File: config.mk
export PLATFORM = asap7
export DESIGN_NAME = dma_channel_dispatcher
export DESIGN_NICKNAME = d
export VERILOG_FILES = /design/src/rtl/dma_channel_dispatcher.sv
export SDC_FILE = /design/constraint.sdc
export NUM_CORES = 1
export LEC_CHECK = 0
export BUFFER_PORTS_ARGS = -buffer_cell BUFx4_ASAP7_75t_R
export CAP_MARGIN = 20
export CORE_ASPECT_RATIO = 0.75
export CORE_MARGIN = 1.5
export CORE_UTILIZATION = 44
export CORNER = TC
export DETAILED_ROUTE_END_ITERATION = 10
export GPL_TIMING_DRIVEN = 0
export PLACE_DENSITY = 0.77
export SLEW_MARGIN = 20
export SYNTH_ARGS = -nofsm -noshare
export SYNTH_HDL_FRONTEND = slang
export SYNTH_SLANG_ARGS = --single-unit
export TNS_END_PERCENT = 100
File: constraint.sdc
# times in ps, capacitances in fF
create_clock -name clock -period 185 [get_ports clock]
set_input_delay 9.25 -clock clock [delete_from_list [all_inputs] [get_ports clock]]
set_output_delay 9.25 -clock clock [all_outputs]
set_load 3 [all_outputs]
File: src/rtl/dma_channel_dispatcher.sv
// Collects per-channel DMA start requests, commits one arbiter grant per transfer,
// hands the winning channel to the transfer engine and reports per-channel completion.
module dma_channel_dispatcher #(
  parameter int NO_OF_CHANNELS = 4,
  parameter int CHAN_ID_WIDTH  = 2
) (
  input  logic                      clock,
  input  logic                      resetn,
  input  logic [NO_OF_CHANNELS-1:0] chanReq,
  input  logic [NO_OF_CHANNELS-1:0] chanClr,
  output logic [NO_OF_CHANNELS-1:0] arbReq,
  input  logic [NO_OF_CHANNELS-1:0] arbGrant,
  output logic                      arbGrantEn,
  output logic                      startValid,
  input  logic                      startReady,
  output logic [CHAN_ID_WIDTH-1:0]  startChan,
  input  logic                      xferDone,
  input  logic                      xferErr,
  output logic [NO_OF_CHANNELS-1:0] chanDone,
  output logic [NO_OF_CHANNELS-1:0] chanErr,
  output logic                      busy
);

  typedef enum logic [1:0] {IDLE, START, WAIT} state_t;

  state_t                      state_q, state_d;
  logic [NO_OF_CHANNELS-1:0]   pend_q, pend_d;
  logic [NO_OF_CHANNELS-1:0]   grant_q, grant_d;
  logic [CHAN_ID_WIDTH-1:0]    start_chan_q, start_chan_d;
  logic [NO_OF_CHANNELS-1:0]   chan_done_q, chan_done_d;
  logic [NO_OF_CHANNELS-1:0]   chan_err_q, chan_err_d;
  logic [NO_OF_CHANNELS-1:0]   grant_low;
  logic                        handshake;

  // Lowest set bit wins so a malformed multi-hot grant still yields a one-hot grantReg.
  function automatic logic [CHAN_ID_WIDTH-1:0] encode_low(input logic [NO_OF_CHANNELS-1:0] vec);
    encode_low = '0;
    for (int i = NO_OF_CHANNELS - 1; i >= 0; i--) begin
      if (vec[i]) encode_low = CHAN_ID_WIDTH'(i);
    end
  endfunction

  assign grant_low = arbGrant & (~arbGrant + NO_OF_CHANNELS'(1));

  always_comb begin
    state_d      = state_q;
    grant_d      = grant_q;
    start_chan_d = start_chan_q;
    chan_done_d  = '0;
    chan_err_d   = '0;
    arbGrantEn   = 1'b0;
    startValid   = 1'b0;
    handshake    = 1'b0;
    case (state_q)
      IDLE: begin
        arbGrantEn = |pend_q;
        if (arbGrantEn && (|arbGrant)) begin
          grant_d      = grant_low;
          start_chan_d = encode_low(arbGrant);
          state_d      = START;
        end
      end
      START: begin
        startValid = 1'b1;
        if (startReady) begin
          handshake = 1'b1;
          state_d   = WAIT;
        end
      end
      WAIT: begin
        if (xferDone) begin
          if (xferErr) chan_err_d  = grant_q;
          else         chan_done_d = grant_q;
          state_d = IDLE;
        end
      end
      default: state_d = IDLE;
    endcase
    // A new request in the same cycle as any clear keeps the bit set.
    pend_d = (pend_q & ~(chanClr | (handshake ? grant_q : '0))) | chanReq;
  end

  always_ff @(posedge clock) begin
    if (!resetn) begin
      state_q      <= IDLE;
      pend_q       <= '0;
      grant_q      <= '0;
      start_chan_q <= '0;
      chan_done_q  <= '0;
      chan_err_q   <= '0;
    end else begin
      state_q      <= state_d;
      pend_q       <= pend_d;
      grant_q      <= grant_d;
      start_chan_q <= start_chan_d;
      chan_done_q  <= chan_done_d;
      chan_err_q   <= chan_err_d;
    end
  end

  assign arbReq    = pend_q;
  assign startChan = start_chan_q;
  assign chanDone  = chan_done_q;
  assign chanErr   = chan_err_q;
  assign busy      = (state_q != IDLE);

endmodule

After elaboration in Yosys (flattened, before gate mapping). Index checks and enable logic that the tools add are counted.

Input port bits: 17. Flip-flop bits (word level): 20. Word-level logic and storage cells: 43.

$add $sub $neg: 1. Equal/unequal tests: 5. Bitwise operators: 9. Reductions and logical operators: 9. Mux-type cells: 13.

Operator list (count): $mux 2 (7); $reduce_or 4->1 (3); $and 4x4->4 (2); $not 4->4 (2); $or 4x4->4 (2); $ne 2x2->1 const B (3); $pmux 2 s3 (1); $add 4x1->4 const B (1); $mux 1 (4); $mux 4 (1); $reduce_and 4->1 (1); $not 1->1 (3); $reduce_and 3->1 (1); $eq 2x1->1 const B (1); $eq 2x2->1 const B (1); $logic_not 2->1 (1); $reduce_and 2->1 (1); $reduce_bool 2->1 (1); $logic_and 1x1->1 (1).

Longest topological paths before layout. Gate-level depths: netlist (run 1).

Word-level depth: 7. Depth in mapped cells: 4. Gate-level depth less buffers: 4.

Least setup slack after synthesis (run 1). Ideal clock, no wire load.

Kind: register -> register. From: reg state_q[1]. To: reg start_chan_q[0] (netlist: startChan[0]). Data required time: 164.8 ps. Path slack: -12.1 ps. Cell stages (with the launch flop): 5. Period minus slack after synthesis: 197.1 ps. Data arrival time: 176.9 ps. Setup time: 20.2 ps. Cell sequence: DFFHQNx1 > NAND2x2 > AO211x2 > AO221x1 > OA211x2.

Cells in the longest elaborated chain, start to end: 2.

RTL lines: start, declared (line 26) `state_t state_q, state_d;`; start signal, assigned (line 92) `state_q <= state_d;`; $logic_not 2->1 (line 54) `case (state_q)`; $reduce_and 2->1 (no source line); end signal, assigned (line 95) `start_chan_q <= start_chan_d;`; end, declared (line 29) `logic [CHAN_ID_WIDTH-1:0] start_chan_q, start_chan_d;`.

No other way between the ends. A chain may end at the register's enable or synchronous reset.

Worst setup path after layout (run 1).
From: reg pend_q[0] (netlist: arbReq[0]). To: reg start_chan_q[0] (netlist: startChan[0]).

Cells in the longest elaborated chain, start to end: 3.

RTL lines: start, declared (line 27) `logic [NO_OF_CHANNELS-1:0] pend_q, pend_d;`; start signal, assigned (line 93) `pend_q <= pend_d;`; $reduce_or 4->1 (line 56) `arbGrantEn = |pend_q;`; $logic_and 1x1->1 (line 57) `if (arbGrantEn && (|arbGrant)) begin`; $reduce_and 2->1 (no source line).

No other way between the ends.

==> out/results.ini, run 1 <==
[setup_path]
critPathTopFamily=compound AO/OA/AOI/OAI gates
cp_slowest_cell=DFFHQNx1
cp-start-kind=flop
crit_path_max_fanout=3
critPathKind=reg -> reg
cp-end-kind=flop
slowest_delay_ps=61
cp_num_buf_inv=1
critPathArrivalTime_ps=250
required_ps=221
crit_chain=AND4x2 -> BUFx6f -> AO211x2 -> AO221x1 -> OA211x2

[sta]
hold_viol=0
post-route-period-util_pct=115
finalSetupTns_ps=-343
final-setup-viol-count=23
fin_skew_ps=3.83
worst_slack_ps=-28.6
max_freq_mhz=4680
slew_violations=0
relSlewSlack_pct=83.0
rsz0062_at_grt=true
tightest_slew_ps=54.3
post-route-min-period_ps=214

[finish]
final_net_count=169
drive_gt1_share_pct=52.3
area_growth_pct=52.9
final_cell_area_sq_um=18.6
post-route-util_pct=71.1
n_antenna_cell=0
instances_no_fill=183

[detailed_routing]
drc_errors=0
vias_per_cell=5.61
dr.pass1.iters=2
ant_nets=0
drt-wirelength-per-cell_um=1.54
vias=1027
routed_wl_um=281
drt_iter0_markers=11
wl_m2_um=105
m3_length_um=122
route.m4.wl_um=40

[die]
ios=34
initial_core_util_pct=46.5
die-area_sq_um=68.4
dieHeight_um=7.55
core_sq_um=26.1
die_x_um=9.07
num_rows=16

[logic_synthesis]
synth-compound-area-share_pct=21.1
synth_simple_gate_area_share_pct=20.2
synth_cell_types=21
synth.avg_cell_area_sq_um=0.128
synth.ff_latch_count=20
synth_warnings=1
synthesis.nets=112
synth.area.top_cells=DFFHQNx1 (48%), INVx1 (10%), OA211x2 (6.7%)
synth_xor_area_share_pct=0
syn_inst=95
yosysTopAreaCellShare_pct=48.0
seq_area_frac_synth_pct=48.0
yosysTopAreaCell=DFFHQNx1
netlist_area_sq_um=12.1
synth_fa_ha_area_share_pct=0
synth_comb_area_leader=compound AO/OA/AOI/OAI gates

[place]
io_buffers=33
placed_area_sq_um=16.4
dp_cells=160
routabilityCongestion=0.487
dp_hpwl_um=209

[cts]
cts_root_buf=BUFx2
htree_num_levels=1
cts_buffer_depth=2
cts_buffers=3
cts_tree=built
clk_pin_slew_ps=37
clock-sinks=20
clk_latency_ps=48

[run_status]
violations=negative setup slack
status=finished, violations left

[grt]
grt_usage_pct=5.19
gr-total-overflow=0
grt_pass1_vias=993
grt_pass1_wl_um=455
grt_max_degree=13

[pwr]
p_leak_nw=17.2
peakVddDrop_v=0.00331
powerDensity_nw_per_um2=15400

[hold_path]
hold_path_class=in -> reg

[job]
maxCapViolCount=0

==> cell families (layout without fill, tap and decap cells) <==
group | after synthesis | count (layout)
AO/OA/AOI/OAI | 21 | 21
buffers and inverters | 29 | 85
flip-flops | 20 | 20
AND/OR/NAND/NOR | 25 | 25
==> worst paths after layout <==
path / start / end / slack (ps) / depth (start not counted)
min: arbGrant[1] / grant_q[1]$_SDFFE_PN0P_ / 3 / 3
min reg2reg: grant_q[3]$_SDFFE_PN0P_ / chanErr[3]$_SDFF_PN0_ / 62 / 1
max reg2reg: arbReq[0]$_SDFF_PN0_ / startChan[0]$_SDFFE_PN0P_ / -29 / 5
max: arbReq[0]$_SDFF_PN0_ / startChan[0]$_SDFFE_PN0P_ / -29 / 5
==> where the power goes <==
group	internal, mW	leakage, nW	switching (mW)
sequential	0.136	4.45	0.00521
clock	0.0191	0.281	0.0418
combinational	0.0470	12.4	0.0368
==> registers in the layout (all words and copies together), names as in the netlist <==
signal and flops:
chanDone 4, state_q 2, startChan 2, grant_q 4
arbReq 4, chanErr 4
==> routing by layer <==
| layer | GRT usage, % | share of wire, % |
|---|---|---|
| M2 | 11.3 | 37 |
| M3 | 9.49 | 43 |
| M7 | 0 | 0 |
| M4 | 3.47 | 14 |
| M6 | 0 | 0 |
| M5 | 1.30 | 4.3 |
==> tightest hold or removal path, delay by kind of cell <==
family	cells	cell delay, ps
buf+inv	1	25
compound gates	1	18
simple gates	1	17
==> cell usage after synthesis <==
cell / number
AND2x2: 1
AND3x1: 6
AND4x1: 3
AND4x2: 1
AO211x2: 1
AO221x1: 1
AO32x1: 3
AOI211x1: 1
AOI21x1: 1
BUFx2: 1
DFFHQNx1: 20
INVx1: 28
NAND2x1: 2
NAND2x2: 1
NOR2x1: 7
NOR2x2: 1
NOR3x1: 1
OA211x2: 7
OA21x2: 6
OAI21x1: 1
OR3x1: 2
==> cells in the final DEF, fill, tap and decap left out, drive strengths merged <==
| cell | instances |
|---|---|
| AND2 | 1 |
| AND3 | 6 |
| AND4 | 4 |
| AO211 | 1 |
| AO221 | 1 |
| AO32 | 3 |
| AOI21 | 1 |
| AOI211 | 1 |
| BUF | 56 |
| DFFHQN | 20 |
| INV | 29 |
| NAND2 | 3 |
| NOR2 | 8 |
| NOR3 | 1 |
| OA21 | 6 |
| OA211 | 7 |
| OAI21 | 1 |
| OR3 | 2 |
==> stage by stage <==
step / hold slack, ps / total power, mW / setup slack [ps]
6_report: 3.35 / 0.285 / -28.6
5_1_grt: 0.212 / 0.294 / -33.7
4_1_cts: 0.663 / 0.282 / -29.5
3_5_place_dp: 40.5 / 0.213 / -15.6
3_3_place_gp: 40.5 / 0.212 / -14.4
2_1_floorplan: 11.8 / 0.185 / -10.7
==> layout make-up <==
class / instances / area (sq um)
Sequential cell: 20 / 5.83
Tap cell: 32 / 0.933
Inverter: 28 / 1.24
Buffer: 1 / 0.0729
Fill cell: 139 / 7.55
Timing Repair Buffer: 52 / 5.06
Clock inverter: 1 / 0.0729
Clock buffer: 3 / 0.219
Multi-Input combinational cell: 46 / 5.15
==> timing repair <==
action                                 4_1_cts  5_1_grt
hold buffers                                 8        4
setup endpoints to repair                   18       23
setup buffers                                6        1
gates resized for setup                      9        0
pin swaps                                    7        3
endpoints found under the hold margin       14        4
Power figures use the tool's default switching activity.
==> run 2, diff against run 1 <==
--- a/config.mk
+++ b/config.mk
@@ -14,6 +14,7 @@
 export DETAILED_ROUTE_END_ITERATION = 10
 export GPL_TIMING_DRIVEN = 0
 export PLACE_DENSITY = 0.77
+export REMOVE_ABC_BUFFERS = 1
 export SLEW_MARGIN = 20
 export SYNTH_ARGS = -nofsm -noshare
 export SYNTH_HDL_FRONTEND = slang
==> out/results.ini, run 2 (synthesized netlist as in run 1, its figures left out) <==
[run_status]
status=finished, violations left
violations=negative setup slack

[detailed_routing]
dr.pass1.iters=2  ; unchanged
drt_iter0_markers=30  ; +19
vias_per_cell=5.48  ; -2.4%
drt-wirelength-per-cell_um=1.47  ; -4.4%
vias=1008  ; -1.9%
drc_errors=0  ; unchanged
routed_wl_um=270  ; -3.9%
ant_nets=0  ; unchanged

[sta]
worst_slack_ps=-27.7  ; +0.876 ps
rsz0062_at_grt=true
tightest_slew_ps=53.6  ; -0.715 ps
timing.hold.ws_ps=2.47  ; -0.876 ps
post-route-period-util_pct=115  ; -0.47 points
relSlewSlack_pct=83.3  ; +0.22 points
post-route-min-period_ps=213  ; -0.876 ps
slew_violations=0  ; unchanged
hold_viol=0  ; unchanged
final-setup-viol-count=23  ; unchanged
fin_skew_ps=3.70  ; -0.125 ps
max_freq_mhz=4700  ; +0.41%

[die]
ios=34  ; unchanged
die-area_sq_um=68.4  ; unchanged
initial_core_util_pct=46.5  ; unchanged
core_sq_um=26.1  ; unchanged
die_x_um=9.07  ; unchanged
dieHeight_um=7.55  ; unchanged
num_rows=16  ; unchanged

[pwr]
powerDensity_nw_per_um2=15400  ; +0.19%
p_leak_nw=17.3  ; +0.68%
peakVddDrop_v=0.00402  ; +22%
finalPower_mw=0.287  ; +0.66%

[cts]
cts_root_buf=BUFx2
htree_num_levels=1  ; unchanged
cts_tree=built
clk_latency_ps=47  ; about the same
cts_buffers=3  ; unchanged
clock-sinks=20  ; unchanged
clk_pin_slew_ps=35  ; about the same
cts_buffer_depth=2  ; unchanged

[finish]
area_growth_pct=53.7
multi_input_area_sq_um=5.15  ; unchanged
layout_common_cells=BUFx4 (30), INVx1 (27), DFFHQNx1 (20)
seq_area_sq_um=5.83  ; unchanged
layout_commonest_cell=BUFx4
final_net_count=170  ; +0.59%
drive_gt1_share_pct=52.6  ; +0.31 points
n_antenna_cell=0  ; unchanged
nFillCells=137  ; -1.4%

[setup_path]
cp_slowest_cell=DFFHQNx1
critPathKind=reg -> reg
cp-start-kind=flop
worstReg2RegEnd=startChan[0]$_SDFFE_PN0P_
slowest_delay_ps=63  ; +2 ps
startpoint=arbReq[2]$_SDFF_PN0_
critPathArrivalTime_ps=250  ; about the same
regToRegSetupSlack_ps=-28  ; about the same
r2r_start=arbReq[2]$_SDFF_PN0_
crit_path_max_fanout=3  ; unchanged
required_ps=222  ; about the same
ff2ff_path_depth=5  ; unchanged
cp-end-kind=flop
crit_chain=AND4x2 -> BUFx3 -> AO211x2 -> AO221x1 -> OA211x2

[grt]
gr-total-overflow=0  ; unchanged
grt_pass1_vias=970  ; -2.3%
grt_max_degree=16  ; +3
grt_usage_pct=5.16  ; -0.021 points
grt_pass1_wl_um=437  ; -4.0%

[hold_path]
hold_start=arbGrant[2]
worstHoldEndpoint=grant_q[2]$_SDFFE_PN0P_
hold_path_class=in -> reg
whs_path_depth=3  ; unchanged

[place]
dp_hpwl_um=211  ; +1.3%
routabilityCongestion=0.508  ; +4.2%
io_buffers=33  ; unchanged
dp_slack_ps=-15.8  ; -0.224 ps

[job]
maxCapViolCount=0  ; unchanged

run 2: cell types whose count changed in the layout (fill, tap and decap cells not counted):
cell / change
BUFx2: -1
BUFx3: +3
BUFx4: -1
run 2: worst max-delay path by stage:
stage                                 to  depth (start not counted)
6_report       startChan[0]$_SDFFE_PN0P_                          5
2_1_floorplan  startChan[0]$_SDFFE_PN0P_                          4
3_5_place_dp   startChan[0]$_SDFFE_PN0P_                          4
5_1_grt          grant_q[3]$_SDFFE_PN0P_                          5
3_3_place_gp   startChan[0]$_SDFFE_PN0P_                          4
4_1_cts        startChan[0]$_SDFFE_PN0P_                          5
run 2: final cells by class:
type / count / share of cell area, %
Tap cell: 32 / 5.00
Timing Repair Buffer: 54 / 28.0
Clock inverter: 1 / 0.391
Sequential cell: 20 / 31.2
Inverter: 28 / 6.64
Clock buffer: 3 / 1.17
Multi-Input combinational cell: 46 / 27.6
run 2: stage by stage:
stage          area (sq um)  setup TNS, ps  instances  utilization [%]
2_1_floorplan          12.1          -26.8         94                -
3_3_place_gp           16.4          -82.6        159             62.7
3_5_place_dp           16.4           -107        159             62.7
4_1_cts                18.3           -270        179             70.0
5_1_grt                18.7           -405        184             71.4
6_report               18.7           -285        184             71.4
run 2: power breakdown:
part | internal (mW) | leakage (nW) | total [mW] | switching, mW
registers | 0.136 | 4.45 | 0.141 | 0.00533
logic | 0.0496 | 12.6 | 0.0864 | 0.0368
clock network | 0.0191 | 0.281 | 0.0600 | 0.0409
total | 0.204 | 17.3 | 0.287 | 0.0830
run 2: worst max-delay path, delay by kind of cell, from the launching register on:
kind            cells  cell delay, ps
compound gates      3              72
flops               1              63
simple gates        1              44
buf+inv             1              22
run 2: layer usage:
layer | vias to the layer above | wire, um | GRT usage [%]
M7 | - | 0 | 0
M6 | 0 | 0 | 0
M5 | 0 | 11 | 1.61
M4 | 14 | 35 | 4.15
M3 | 59 | 119 | 9.49
M2 | 511 | 103 | 10.3
M1 | 424 | - | -
run 2: repair_timing:
action / CTS / global route
pin swaps: 18 / 2
setup buffers: 8 / 1
endpoints found under the hold margin: 14 / 5
gates resized for setup: 11 / 0
setup endpoints to repair: 18 / 23
hold buffers: 8 / 4
